[config.mk]
export PLATFORM = ihp-sg13g2
export DESIGN_NAME = rr_arbiter4_v_flat
export DESIGN_NICKNAME = d
export VERILOG_FILES = /design/src/rtl/rr_arbiter4_v_pkg.sv /design/src/rtl/rr_arbiter4_v_if.sv /design/src/rtl/rr_arbiter4_v_pick.sv /design/src/rtl/rr_arbiter4_v.sv /design/src/flat_wrapper.sv
export SDC_FILE = /design/constraint.sdc
export NUM_CORES = 1
export LEC_CHECK = 0
export BUFFER_PORTS_ARGS = -buffer_cell sg13g2_buf_2
export CORE_AREA = 18 18 81 84
export CTS_CLUSTER_DIAMETER = 150
export CTS_CLUSTER_SIZE = 5
export DETAILED_ROUTE_END_ITERATION = 8
export DIE_AREA = 0 0 99 102
export PLACE_DENSITY = 0.68
export SKIP_CTS_REPAIR_TIMING = 1
export SYNTH_ARGS = -nofsm -noshare
export SYNTH_HDL_FRONTEND = slang
export SYNTH_SLANG_ARGS = --single-unit
[constraint.sdc]
create_clock -name i_clk -period 1.1 [get_ports i_clk]
set_input_delay 0.055 -clock i_clk [delete_from_list [all_inputs] [get_ports i_clk]]
set_output_delay 0.055 -clock i_clk [all_outputs]
set_load 0.01 [all_outputs]
[src/rtl/rr_arbiter4_v_pkg.sv]
`default_nettype none
// ============================================================================
// Module   : arb_pkg_v (package)
// Purpose  : Shared constants and helpers for the small arbiter family.
//            NUM_REQ  - number of requesters served by the 4-way arbiters
//            IDLE/GRANT/GAP - 2-bit FSM state codes (2'b11 is unused)
//            onehot4  - 2-bit index to 4-bit one-hot vector
// Revision : 1.0 - initial release
// ============================================================================
package arb_pkg_v;

   localparam int NUM_REQ = 4;

   localparam logic [1:0] IDLE  = 2'b00;
   localparam logic [1:0] GRANT = 2'b01;
   localparam logic [1:0] GAP   = 2'b10;

   function automatic logic [3:0] onehot4(input logic [1:0] idx);
      logic [3:0] v;
      v = 4'b0001 << idx;
      return v;
   endfunction

endpackage
`default_nettype wire

[src/rtl/rr_arbiter4_v_if.sv]
`default_nettype none
// ============================================================================
// Module   : rr_arbiter4_v_if
// Purpose  : Request/grant bundle between 4 requesters and the arbiter.
//   req     [3:0] level requests, bit n = requester n
//   gnt     [3:0] registered one-hot grant (zero when resource is free)
//   gnt_id  [1:0] index of current owner, holds last owner when gnt==0
//   busy          OR of gnt bits
//   any_req       combinational OR of req bits
// Modports : master = requester side, slave = arbiter side
// Revision : 1.0 - initial release
// ============================================================================
interface rr_arbiter4_v_if;

   logic [3:0] req;
   logic [3:0] gnt;
   logic [1:0] gnt_id;
   logic       busy;
   logic       any_req;

   modport master (
      output req,
      input  gnt,
      input  gnt_id,
      input  busy,
      input  any_req
   );

   modport slave (
      input  req,
      output gnt,
      output gnt_id,
      output busy,
      output any_req
   );

endinterface
`default_nettype wire

[src/rtl/rr_arbiter4_v_pick.sv]
`default_nettype none
// ============================================================================
// Module   : rr_pick4_v
// Purpose  : Combinational rotate-priority encoder. Returns the first set
//            request scanning ptr, ptr+1, ptr+2, ptr+3 (mod 4).
//   req   [3:0] request vector
//   ptr   [1:0] highest-priority position
//   idx   [1:0] selected requester (equals ptr when nothing is requesting)
//   valid       OR of req bits
// Revision : 1.0 - initial release
// ============================================================================
module rr_pick4_v
   import arb_pkg_v::*;
(
   input  wire logic [3:0] req,
   input  wire logic [1:0] ptr,
   output logic      [1:0] idx,
   output logic            valid
);

   assign valid = |req;

   // Scan from the lowest priority upward so the closest set bit to ptr
   // is the last (and therefore winning) assignment.
   always_comb begin
      idx = ptr;
      for (int i = NUM_REQ - 1; i >= 0; i--) begin
         if (req[ptr + 2'(i)]) begin
            idx = ptr + 2'(i);
         end
      end
   end

endmodule
`default_nettype wire

[src/rtl/rr_arbiter4_v.sv]
`default_nettype none
// ============================================================================
// Module   : rr_arbiter4_v
// Purpose  : 4-way round-robin arbiter for one shared resource. Grants are
//            registered and one-hot, held while the owner keeps requesting,
//            rotated after HOLD_MAX cycles when another requester waits, and
//            separated by one dead cycle between owners.
//   i_clk     system clock
//   i_rst_n   synchronous active-low reset
//   bus       rr_arbiter4_v_if.slave (req in; gnt, gnt_id, busy, any_req out)
// Parameter: HOLD_MAX - max consecutive grant cycles before forced rotation
//            (legal 1..255)
// Revision : 1.0 - initial release
// ============================================================================
module rr_arbiter4_v
   import arb_pkg_v::*;
#(
   parameter int HOLD_MAX = 8
)(
   input  wire logic        i_clk,
   input  wire logic        i_rst_n,
   rr_arbiter4_v_if.slave   bus
);

   localparam int CW = $clog2(HOLD_MAX + 1);
   localparam logic [CW-1:0] c_hold_max = CW'(HOLD_MAX);

   logic [1:0]    r_state;
   logic [1:0]    r_ptr;
   logic [CW-1:0] r_cnt;
   logic [3:0]    r_gnt;
   logic [1:0]    r_gnt_id;
   logic          r_busy;

   logic [1:0]    w_pick_idx;
   logic          w_pick_valid;
   logic          w_others;
   logic          w_release;

   rr_pick4_v u_pick (
      .req   (bus.req),
      .ptr   (r_ptr),
      .idx   (w_pick_idx),
      .valid (w_pick_valid)
   );

   // Contenders other than the current owner; only meaningful in GRANT.
   assign w_others  = |(bus.req & ~onehot4(r_gnt_id));
   // Owner drop and timeout-with-contender give the same result.
   assign w_release = !bus.req[r_gnt_id] || ((r_cnt == c_hold_max) && w_others);

   always_ff @(posedge i_clk) begin
      if (!i_rst_n) begin
         r_state  <= IDLE;
         r_ptr    <= 2'd0;
         r_cnt    <= '0;
         r_gnt    <= 4'b0000;
         r_gnt_id <= 2'd0;
         r_busy   <= 1'b0;
      end else begin
         case (r_state)
            IDLE, GAP: begin
               // GAP arbitrates exactly like IDLE; the dead cycle comes from
               // the release edge having already cleared the grant.
               if (w_pick_valid) begin
                  r_state  <= GRANT;
                  r_gnt    <= onehot4(w_pick_idx);
                  r_gnt_id <= w_pick_idx;
                  r_busy   <= 1'b1;
                  r_cnt    <= CW'(1);
               end else begin
                  r_state  <= IDLE;
               end
            end
            GRANT: begin
               if (w_release) begin
                  r_state <= GAP;
                  r_gnt   <= 4'b0000;
                  r_busy  <= 1'b0;
                  r_ptr   <= r_gnt_id + 2'd1;
                  r_cnt   <= '0;
               end else if (r_cnt != c_hold_max) begin
                  r_cnt   <= r_cnt + CW'(1);
               end
            end
            default: begin
               r_state <= IDLE;
               r_gnt   <= 4'b0000;
               r_busy  <= 1'b0;
               r_cnt   <= '0;
            end
         endcase
      end
   end

   assign bus.gnt     = r_gnt;
   assign bus.gnt_id  = r_gnt_id;
   assign bus.busy    = r_busy;
   assign bus.any_req = w_pick_valid;

endmodule
`default_nettype wire

[src/flat_wrapper.sv]
// flat-port wrapper written by rule: the top's interface ports become plain ports
module rr_arbiter4_v_flat import arb_pkg_v::*;
#(
   parameter int HOLD_MAX = 8
)
  (i_clk, i_rst_n, bus_req, bus_gnt, bus_gnt_id, bus_busy, bus_any_req);
  rr_arbiter4_v_if bus_i ();
  input  wire logic i_clk;
  input  wire logic i_rst_n;
  input wire logic [$bits(bus_i.req)-1:0] bus_req;
  output wire logic [$bits(bus_i.gnt)-1:0] bus_gnt;
  output wire logic [$bits(bus_i.gnt_id)-1:0] bus_gnt_id;
  output wire logic [$bits(bus_i.busy)-1:0] bus_busy;
  output wire logic [$bits(bus_i.any_req)-1:0] bus_any_req;
  assign bus_i.req = bus_req;
  assign bus_gnt = bus_i.gnt;
  assign bus_gnt_id = bus_i.gnt_id;
  assign bus_busy = bus_i.busy;
  assign bus_any_req = bus_i.any_req;
  rr_arbiter4_v #(.HOLD_MAX(HOLD_MAX)) u_core (.i_clk(i_clk), .i_rst_n(i_rst_n), .bus(bus_i));
endmodule
== Word level (Yosys, flattened, before mapping) ==
Index checks and enable logic that the tools add are counted.

* Equal/unequal tests: 7
* $lt $le $gt $ge: 5
* Shift operators: 2
* Mux-type cells: 27
* Reduce and logical (&&, ||, !) cells: 11
* Add/subtract/negate cells: 5
* Bitwise logic cells: 2

{| class="wikitable"
|+ Operators by type and width
! operator !! count
|-
| $mux 4 || 5
|-
| $pmux 4 s2 || 2
|-
| $lt 2x3->1 const B || 5
|-
| $bmux 1 s2 || 5
|-
| $mux 2 || 5
|-
| $mux 1 || 8
|-
| $reduce_and 2->1 || 4
|-
| $reduce_or 4->1 || 2
|-
| $shl 1x2->4 const A || 2
|-
| $add 2x1->2 const B || 2
|-
| $add 2x2->2 const B || 2
|-
| $add 4x1->4 const B || 1
|-
| $and 4x4->4 || 1
|-
| $eq 4x4->1 const B || 1
|-
| $ne 4x4->1 const B || 1
|-
| $not 4->4 || 1
|-
| $pmux 2 s2 || 1
|-
| $ne 3x1->1 const B || 1
|-
| $eq 2x1->1 const B || 1
|-
| $eq 2x2->1 const B || 1
|-
| $logic_not 2->1 || 1
|-
| $ne 2x1->1 const B || 1
|-
| $ne 2x2->1 const B || 1
|-
| $pmux 1 s2 || 1
|-
| 4 further kinds || 4
|}

* Bits in registers: 15
* Input port bits: 6
* Output and inout bits: 8
* Word-level logic and storage cells: 65

== Logic depth before layout (Yosys ltp) ==
Gate-level depths: netlist of run 1.

* Word-level depth: 10
* Gate-level depth with buffers: 7
* Mapped depth without buffers: 5

== By module ==
A second synthesis of run 1 with hierarchy kept.

* Cell total of the unflattened synthesis: 111
* Area total of the unflattened synthesis: 1698.2 um2

{| class="wikitable"
|+ Modules (own cells, without submodules)
! module !! sequential area each (um2) !! area an instance (um2) !! cells each !! times used
|-
| rr_arbiter4_v || 734.8 || 1525.8 || 93 || 1
|-
| rr_pick4_v || 0.0 || 172.4 || 18 || 1
|}

== Worst setup path after synthesis of run 1 ==
OpenSTA, ideal clock, no wires.

* Path type: register to register
* Start point: register u_core.r_gnt_id[1] (netlist: u_core.bus.gnt_id[1])
* End point: register u_core.r_ptr[1]
* Arrival time: 0.967 ns
* Clock period less this slack: 1.089 ns
* Stages on the path, launching flop included: 8
* Path buffers: 2
* Setup time: 0.122 ns
* Path slack: 0.011 ns
* Data required time: 0.978 ns
* Path through: dfrbpq_1 > buf_8 > mux2_1 > or4_1 > nand4_1 > buf_8 > a21oi_2 > mux2_1

* Longest elaborated chain between the ends: 7
* Elaborated cells between the ends (all ways): 11
* Those cells by class: 1 x add/sub; 1 x shift; 2 x mux; 2 x bitwise; 5 x reduce/logical

{| class="wikitable"
|+ Ends and longest elaborated chain
! item !! RTL line !! source
|-
| start, declared || rr_arbiter4_v.sv:32 || <nowiki>logic [1:0] r_gnt_id;</nowiki>
|-
| start signal, assigned || rr_arbiter4_v.sv:68 || <nowiki>r_gnt_id <= w_pick_idx;</nowiki>
|-
| $shl 1x2->4 || rr_arbiter4_v_pkg.sv:20 || <nowiki>v = 4'b0001 << idx;</nowiki>
|-
| $not 4->4 || rr_arbiter4_v.sv:48 || <nowiki>assign w_others = |(bus.req & ~onehot4(r_gnt_id));</nowiki>
|-
| $and 4x4->4 || rr_arbiter4_v.sv:48 ||
|-
| $reduce_or 4->1 || rr_arbiter4_v.sv:48 ||
|-
| $logic_and 1x1->1 || rr_arbiter4_v.sv:50 || <nowiki>assign w_release = !bus.req[r_gnt_id] || ((r_cnt == c_hold_max) && w_others);</nowiki>
|-
| $logic_or 1x1->1 || rr_arbiter4_v.sv:50 ||
|-
| $reduce_and 2->1 (no source line) || -- ||
|-
| end signal, assigned || rr_arbiter4_v.sv:80 || <nowiki>r_ptr <= r_gnt_id + 2'd1;</nowiki>
|-
| end, declared || rr_arbiter4_v.sv:29 || <nowiki>logic [1:0] r_ptr;</nowiki>
|}

Several ways; a longest one is shown, not always the timed one. The select of a mux whose other input is x is not followed.
A chain may end at the register's enable or synchronous reset.

== Final worst setup path of run 1 ==
* Start point: register u_core.r_gnt_id[1] (netlist: u_core.bus.gnt_id[1])
* End point: register u_core.r_gnt[0] (netlist: u_core.bus.gnt[0])

* Longest elaborated chain between the ends: 8
* Elaborated cells between the ends (all ways): 11
* Those cells by class: 1 x eq/ne; 1 x shift; 2 x mux; 2 x bitwise; 5 x reduce/logical

{| class="wikitable"
|+ Ends and longest elaborated chain
! item !! RTL line !! source
|-
| $shl 1x2->4 || rr_arbiter4_v_pkg.sv:20 ||
|-
| $not 4->4 || rr_arbiter4_v.sv:48 ||
|-
| $and 4x4->4 || rr_arbiter4_v.sv:48 ||
|-
| $reduce_or 4->1 || rr_arbiter4_v.sv:48 ||
|-
| $logic_and 1x1->1 || rr_arbiter4_v.sv:50 ||
|-
| $logic_or 1x1->1 * || rr_arbiter4_v.sv:50 ||
|-
| $ne 2x1->1 (no source line) * || -- ||
|-
| $reduce_and 2->1 (no source line) * || -- ||
|-
| end signal, assigned || rr_arbiter4_v.sv:67 || <nowiki>r_gnt <= onehot4(w_pick_idx);</nowiki>
|-
| end, declared || rr_arbiter4_v.sv:31 || <nowiki>logic [3:0] r_gnt;</nowiki>
|}

Every way passes the cells marked *; elsewhere a longest branch is shown, timed or not. The select of a mux whose other input is x is not followed.

==> results.sh, run 1 <==
export IMPL_max_cap_viol_count=0
export IMPL_areaGrowthSynthToFinish_pct=20.7
export IMPL_io_pins=14
export IMPL_worst_pin_slew_ns=0.206
export IMPL_slew_headroom_pct=91.8
export IMPL_power_density_nw_per_um2=575
export IMPL_via_per_inst=5.77
export IMPL_ir_drop_uv=2590
export IMPL_place_area_sq_um=2030
export IMPL_clk_latency_ns=0.19
export IMPL_ant_nets=0
export IMPL_rsz0062_at_grt="true"
export IMPL_cpMaxStageDelayCell="dfrbpq_2"
export IMPL_grt_usage_pct=5.15
export IMPL_htree_num_levels=2
export IMPL_fin_area_sq_um=2120
export IMPL_rows=17
export IMPL_required_ns=1.17
export IMPL_clock_sinks=15
export IMPL_fin_cells=160
export IMPL_grt_pass1_wl_mm=5.56
export IMPL_leakagePower_uw=0.123
export IMPL_nNetsFinal=167
export IMPL_cp_num_buf_inv=1
export IMPL_path_class="flop to flop"
export IMPL_ys_types=32
export IMPL_die_x_um=99
export IMPL_ys_top_cells_by_area="dfrbpq_1 42%, a21oi_1 6.7%, mux2_1 4.1%"
export IMPL_die_height_um=102
export IMPL_hpwl_mm=2.64
export IMPL_dp_cells=152
export IMPL_slew_viol_final=0
export IMPL_ys_warn_count=1
export IMPL_max_freq_mhz=956
export IMPL_critPathTopFamily="multiplexers"
export IMPL_fin_hold_ws_ns=0.0581
export IMPL_wirelength_mm=3.31
export IMPL_ys_seq_area_share_pct=41.9
export IMPL_multi_input_area_sq_um=922
export IMPL_root_buffer="buf_2"
export IMPL_yosysTopAreaCell="dfrbpq_1"
export IMPL_cts_made_buffers=5
export IMPL_clock_skew_ns=0.0134
export IMPL_crit_fanout=5
export IMPL_n_antenna_cell=0
export IMPL_synth_top_cells_by_count="15 x dfrbpq_1, 13 x a21oi_1, 8 x inv_1, 8 x nor2_1, 6 x nand2_1"
export IMPL_post_route_drc_count=0
export IMPL_avgSynthCellArea_sq_um=15.5
export IMPL_min_period_ns=1.05
export IMPL_grt_pass1_vias=894
export IMPL_port_buffers=13
export IMPL_drv_fanout=0
export IMPL_die_area_sq_um=10100
export IMPL_status="complete, no violations"
export IMPL_vias=923
export IMPL_cts_buffer_depth=2
export IMPL_grt_max_degree=9
export IMPL_finalCritPeriodShare_pct=95.1
export IMPL_worst_ep_arrival_time_ns=1.12
export IMPL_max_stage_delay_ns=0.21
export IMPL_gr_total_overflow=0
export IMPL_fillers=253
export IMPL_route_detailed_wl_per_inst_um=20.7
export IMPL_syn_instance_count=113
export IMPL_clk_pin_slew_ns=0.06
export IMPL_taps=0
export IMPL_crit_chain="buf_2, mux2_1, mux2_2, and2_2, a21oi_2, o21ai_1"
export IMPL_synth_seq_cells=15
export IMPL_synth_top_area_share_pct=41.9
export IMPL_synth_most_common_cell="dfrbpq_1"
export IMPL_synthFlopType="dfrbpq_1"
export IMPL_setup_violations=0
export IMPL_start_kind="flop"
export IMPL_first_pass_iters=4
export IMPL_antenna_found_initial=0
export IMPL_netlist_area_sq_um=1750
export IMPL_register_area_sq_um=740
export IMPL_finalHoldViolations=0
export IMPL_hp_class="primary input to flop"
export IMPL_layout_drive_gt1_share_pct=22.5
export IMPL_fp_coreArea_sq_um=4010
export IMPL_cp_end_kind="flop"
export IMPL_cts_tree="done"
export IMPL_drt_iter0_drc=87
export IMPL_gp_congestion=0.475
export IMPL_initial_core_util_pct=43.8
==> cells in the final DEF, fill, tap and decap left out, types with 4 or more instances in the layout <==
cell type  instances
dfrbpq_1          12
nand2b_1           5
tiehi             15
mux2_1             4
nor3_1             5
buf_1             12
buf_2             23
a21oi_1           12
o21ai_1            5
nand3_1            5
nor2_1             8
nand2_1            6
inv_1              8
nor2b_1            4
==> state kept, by name (all words and copies together) (netlist names) <==
register,count
u_core.bus.busy,1
u_core.r_state,2
u_core.r_cnt,4
u_core.r_ptr,2
u_core.bus.gnt,4
u_core.bus.gnt_id,2
==> stage by stage <==
step / util, % / power (uW) / setup TNS [ns] / setup WS [ns]
6_report: 52.8 / 1220 / 0 / 0.0540
5_1_grt: 52.8 / 1270 / -0.0121 / -0.00532
4_1_cts: 51.9 / 1220 / -0.136 / -0.0373
3_5_place_dp: 50.7 / 990 / -0.00575 / -0.00388
3_3_place_gp: 50.7 / 985 / 0 / 0.0274
2_1_floorplan: - / 922 / 0 / 0.0114
==> area by class of cell <==
cell class	count	area share, %
Clock buffer	5	2.14
Clock inverter	1	0.257
Inverter	8	2.14
Multi-Input combinational cell	86	43.5
Sequential cell	15	35.0
Tie cell	15	5.14
Timing Repair Buffer	30	11.8
==> worst paths after layout <==
kind | from | slack [ns] | end | depth (start not counted)
worst max-delay path | u_core.bus.gnt_id[1]$_SDFFE_PN0P_ | 0.05 | u_core.bus.gnt[0]$_SDFFE_PN0P_ | 6
worst min-delay path | i_rst_n | 0.06 | u_core.r_state[1]$_SDFFE_PN0P_ | 2
worst max register to register | u_core.bus.gnt_id[1]$_SDFFE_PN0P_ | 0.05 | u_core.bus.gnt[0]$_SDFFE_PN0P_ | 6
worst min register to register | u_core.bus.gnt[0]$_SDFFE_PN0P_ | 0.31 | u_core.bus.gnt[0]$_SDFFE_PN0P_ | 2
==> per-layer routing <==
layer   wire, um  track usage [%]
Metal2      1930             14.0
Metal3      1320             7.32
Metal4        58                0
Metal5         0                0
==> report_power, final <==
part / internal, uW / switching (uW)
sequential: 779 / 20.8
combinational: 84.6 / 101
clock: 92.8 / 138
==> logic make-up after synthesis <==
logic type | Yosys count | share of synthesized area [%]
buf+inv | 11 | 5.58
simple gates | 54 | 30.8
flops | 15 | 41.9
mux | 5 | 5.27
xor+xnor | 2 | 1.65
compound gates | 25 | 14.4
other cells | 1 | 0.414
Power figures use the tool's default switching activity.
==> inputs of run 2 (changes only) <==
RECOVER_POWER = 25   (was not set)
==> results.sh, run 2 (synthesized netlist as in run 1, its figures left out) <==
export IMPL_status="complete, no violations"
export IMPL_power_density_nw_per_um2=576
export IMPL_first_pass_iters=4
export IMPL_post_route_drc_count=0
export IMPL_drt_iter0_drc=67
export IMPL_cts_tree="done"
export IMPL_hp_start="i_rst_n"
export IMPL_max_cap_viol_count=0
export IMPL_areaGrowthSynthToFinish_pct=20.3
export IMPL_slew_viol_final=0
export IMPL_gp_congestion=0.475
export IMPL_fp_coreArea_sq_um=4010
export IMPL_mostFrequentLayoutCell="buf_2"
export IMPL_grt_pass1_vias=894
export IMPL_rsz0062_at_grt="true"
export IMPL_antenna_found_initial=0
export IMPL_leakagePower_uw=0.123
export IMPL_hp_class="primary input to flop"
export IMPL_setup_violations=0
export IMPL_rows=17
export IMPL_clock_skew_ns=0.0130
export IMPL_max_freq_mhz=957
export IMPL_ant_nets=0
export IMPL_finalHoldViolations=0
export IMPL_initial_core_util_pct=43.8
export IMPL_die_area_sq_um=10100
export IMPL_finalCritPeriodShare_pct=95.0
export IMPL_drv_fanout=0
export IMPL_crit_fanout=2
export IMPL_mostFrequentLayoutCells="19 x buf_2, 16 x buf_1, 15 x tiehi, 12 x a21oi_1, 12 x dfrbpq_1"
export IMPL_via_per_inst=5.79
export IMPL_taps=0
export IMPL_clk_latency_ns=0.19
export IMPL_port_buffers=13
export IMPL_n_antenna_cell=0
export IMPL_start_kind="flop"
export IMPL_die_x_um=99
export IMPL_root_buffer="buf_2"
export IMPL_fin_area_sq_um=2110
export IMPL_p_total_uw=1210
export IMPL_wl_metal4_um=65
export IMPL_ir_drop_uv=3430
export IMPL_cts_made_buffers=5
export IMPL_clock_sinks=15
export IMPL_vias=927
export IMPL_r2r_start="u_core.r_cnt[3]$_SDFFE_PN0P_"
export IMPL_wl_metal2_mm=1.94
export IMPL_layout_drive_gt1_share_pct=20.0
export IMPL_place_area_sq_um=2030
export IMPL_clk_pin_slew_ns=0.06
export IMPL_route_detailed_wl_per_inst_um=20.7
export IMPL_htree_num_levels=2
export IMPL_hpwl_mm=2.64
export IMPL_worst_pin_slew_ns=0.207
export IMPL_gr_total_overflow=0
export IMPL_cts_buffer_depth=2
export IMPL_grt_max_degree=9
export IMPL_wl_metal3_mm=1.30
export IMPL_grt_pass1_wl_mm=5.56
export IMPL_final_core_util_pct=52.6
export IMPL_fin_hold_ws_ns=0.0582
export IMPL_cp_end_kind="flop"
export IMPL_grt_usage_pct=5.15
export IMPL_slew_headroom_pct=91.7
export IMPL_min_period_ns=1.04
export IMPL_wirelength_mm=3.31
export IMPL_io_pins=14
export IMPL_worst_ep_arrival_time_ns=1.12
export IMPL_crit_start="u_core.r_cnt[3]$_SDFFE_PN0P_"
export IMPL_die_height_um=102
export IMPL_required_ns=1.17
export IMPL_nNetsFinal=167
export IMPL_path_class="flop to flop"
==> run 2: changes by cell type in the layout (fill, tap and decap cells not counted) <==
cell	before	now
buf_1	12	16
buf_2	23	19
==> run 2: final timing paths <==
kind / depth (start not counted) / slack [ns] / endpoint
min reg2reg: 2 / 0.31 / u_core.bus.gnt[0]$_SDFFE_PN0P_
max reg2reg: 7 / 0.06 / u_core.r_ptr[0]$_SDFFE_PN0P_
min: 2 / 0.06 / u_core.r_state[1]$_SDFFE_PN0P_
max: 7 / 0.06 / u_core.r_ptr[0]$_SDFFE_PN0P_
==> run 2: area by class of cell <==
cell class | instances | area (sq um)
clock buffer | 5 | 45.4
clock inverter | 1 | 5.44
fill | 256 | 1900
inverter | 8 | 45.4
multi-input combinational | 86 | 922
sequential | 15 | 740
tie | 15 | 109
timing repair buffer | 30 | 243
==> run 2: metal layers <==
metal	GRT usage (%)	vias to the layer above	part of all wire (%)
Metal4	0	0	2.0
Metal3	7.32	19	39
Metal1	-	495	-
Metal5	0	-	0
Metal2	14.0	413	59
==> run 2: critical path, cell delays in order (launching register included) <==
cell      delay (ns)
dfrbpq_2        0.20
inv_2           0.03
nor4_2          0.18
nand4_1         0.16
buf_2           0.12
buf_1           0.07
a21o_1          0.12
a21oi_2         0.05
==> run 2: stage by stage <==
stage | std cells | TNS, ns | setup slack (ns)
floorplan | 127 | 0 | 0.0114
global placement | 152 | 0 | 0.0274
detailed placement | 152 | -0.00575 | -0.00388
CTS | 158 | -0.136 | -0.0373
global route | 160 | -0.0121 | -0.00532
finish | 160 | 0 | 0.0553
==> run 2: power breakdown <==
part / switching [uW] / internal (uW)
combinational: 101 / 82.4
sequential: 20.8 / 779
clock: 138 / 92.8
total: 260 / 954
==> inputs of run 3 (changes only) <==
CTS_BUF_LIST = sg13g2_buf_4   (was not set)
==> results.sh, run 3 (synthesized netlist as in run 1, its figures left out) <==
export IMPL_internal_power_uw=1030
export IMPL_gp_congestion=0.475
export IMPL_pwr_share_clk_pct=23.7
export IMPL_hpwl_mm=2.64
export IMPL_setup_violations=0
export IMPL_root_buffer="buf_4"
export IMPL_pwr_share_seq_pct=62.1
export IMPL_hp_class="primary input to flop"
export IMPL_cpMaxStageDelayCell="dfrbpq_2"
export IMPL_cts_made_buffers=5
export IMPL_status="complete, no violations"
export IMPL_required_ns=1.16
export IMPL_clk_latency_ns=0.18
export IMPL_antenna_found_initial=0
export IMPL_first_pass_iters=4
export IMPL_max_freq_mhz=958
export IMPL_rows=17
export IMPL_gr_total_overflow=0
export IMPL_clk_pin_slew_ns=0.04
export IMPL_htree_num_levels=2
export IMPL_finalCritPeriodShare_pct=94.9
export IMPL_die_x_um=99
export IMPL_max_cap_viol_count=0
export IMPL_cp_num_buf_inv=1
export IMPL_drv_fanout=0
export IMPL_n_antenna_cell=0
export IMPL_io_pins=14
export IMPL_fp_coreArea_sq_um=4010
export IMPL_nNetsFinal=168
export IMPL_fillers=256
export IMPL_post_route_drc_count=0
export IMPL_power_net_switching_uw=258
export IMPL_power_density_nw_per_um2=603
export IMPL_ir_drop_uv=4340
export IMPL_route_detailed_wl_per_inst_um=20.3
export IMPL_tns_ns=0
export IMPL_path_class="flop to flop"
export IMPL_start_kind="flop"
export IMPL_via_per_inst=5.61
export IMPL_layout_drive_gt1_share_pct=19.3
export IMPL_cts_tree="done"
export IMPL_worst_ep_arrival_time_ns=1.10
export IMPL_grt_usage_pct=5.03
export IMPL_min_period_ns=1.04
export IMPL_areaGrowthSynthToFinish_pct=22.1
export IMPL_slew_headroom_pct=92.0
export IMPL_mostFrequentLayoutCell="buf_1"
export IMPL_wirelength_mm=3.27
export IMPL_port_buffers=13
export IMPL_drt_iter0_drc=74
export IMPL_cp_end_kind="flop"
export IMPL_crit_fanout=5
export IMPL_initial_core_util_pct=43.8
export IMPL_clock_sinks=15
export IMPL_grt_pass1_wl_mm=5.53
export IMPL_worst_pin_slew_ns=0.200
export IMPL_cts_buffer_depth=2
export IMPL_final_core_util_pct=53.4
export IMPL_combPwrFrac_pct=14.2
export IMPL_fin_hold_ws_ns=0.0711
export IMPL_taps=0
export IMPL_vias=903
export IMPL_grt_max_degree=9
export IMPL_clock_skew_ns=0.00624
export IMPL_grt_pass1_vias=878
export IMPL_die_height_um=102
export IMPL_rsz0062_at_grt="false"
export IMPL_p_sw_share_pct=20.0
export IMPL_slew_viol_final=0
export IMPL_ant_nets=0
export IMPL_critPathTopFamily="multiplexers"
export IMPL_mostFrequentLayoutCells="18 x buf_1, 15 x tiehi, 13 x buf_2, 12 x a21oi_1, 12 x dfrbpq_1"
export IMPL_crit_chain="buf_2, mux2_1, mux2_2, and2_2, a21oi_2, o21ai_1"
export IMPL_die_area_sq_um=10100
export IMPL_finalHoldViolations=0
export IMPL_leakagePower_uw=0.121
export IMPL_max_stage_delay_ns=0.21
run 3: changes by cell type in the layout (fill, tap and decap cells not counted):
cell,delta
buf_1,+2
buf_2,-6
buf_4,+5
run 3: path summary, 6_finish.rpt:
path                                      from                             end  slack (ns)  cells after the start
max          u_core.bus.gnt_id[1]$_SDFFE_PN0P_  u_core.bus.gnt[2]$_SDFFE_PN0P_        0.06                      6
min                                    i_rst_n  u_core.r_state[1]$_SDFFE_PN0P_        0.07                      2
max reg2reg  u_core.bus.gnt_id[1]$_SDFFE_PN0P_  u_core.bus.gnt[2]$_SDFFE_PN0P_        0.06                      6
min reg2reg     u_core.bus.gnt[2]$_SDFFE_PN0P_  u_core.bus.gnt[2]$_SDFFE_PN0P_        0.30                      2
run 3: worst register-to-register path, stage delays in order, from the launching register on:
cell and delay (ns):
dfrbpq_2 0.21, buf_2 0.09, mux2_1 0.17, mux2_2 0.15, and2_2 0.13, a21oi_2 0.09
o21ai_1 0.08
run 3: area by class of cell:
type	instances	area, sq um	share of cell area (%)
multi-input combinational	86	922	43.0
sequential	15	740	34.5
timing repair buffer	31	249	11.6
tie	15	109	5.08
clock buffer	5	72.6	3.39
inverter	8	45.4	2.12
clock inverter	1	5.44	0.254
run 3: metrics by stage:
stage	power, uW	instances	worst slack (ns)	cell area (sq um)
after floorplan	922	127	0.0114	1860
after global routing	1350	161	0.000127	2140
final	1290	161	0.0558	2140
after CTS	1300	158	-0.0270	2110
after detailed placement	990	152	-0.00388	2030
after global placement	985	152	0.0274	2030
run 3: metal layers:
metal,track usage (%),vias to the layer above,routed length (um)
Metal3,6.76,32,1240
Metal2,14.1,371,1850
Metal5,0,-,1
Metal1,-,498,-
Metal4,0,2,177
run 3: power groups by stage:
stage | clock (uW) | combinational, uW | sequential, uW
floorplan | 0 | 113 | 810
global placement | 0 | 176 | 809
detailed placement | 0 | 180 | 810
CTS | 318 | 181 | 802
global route | 339 | 206 | 807
finish | 306 | 183 | 803
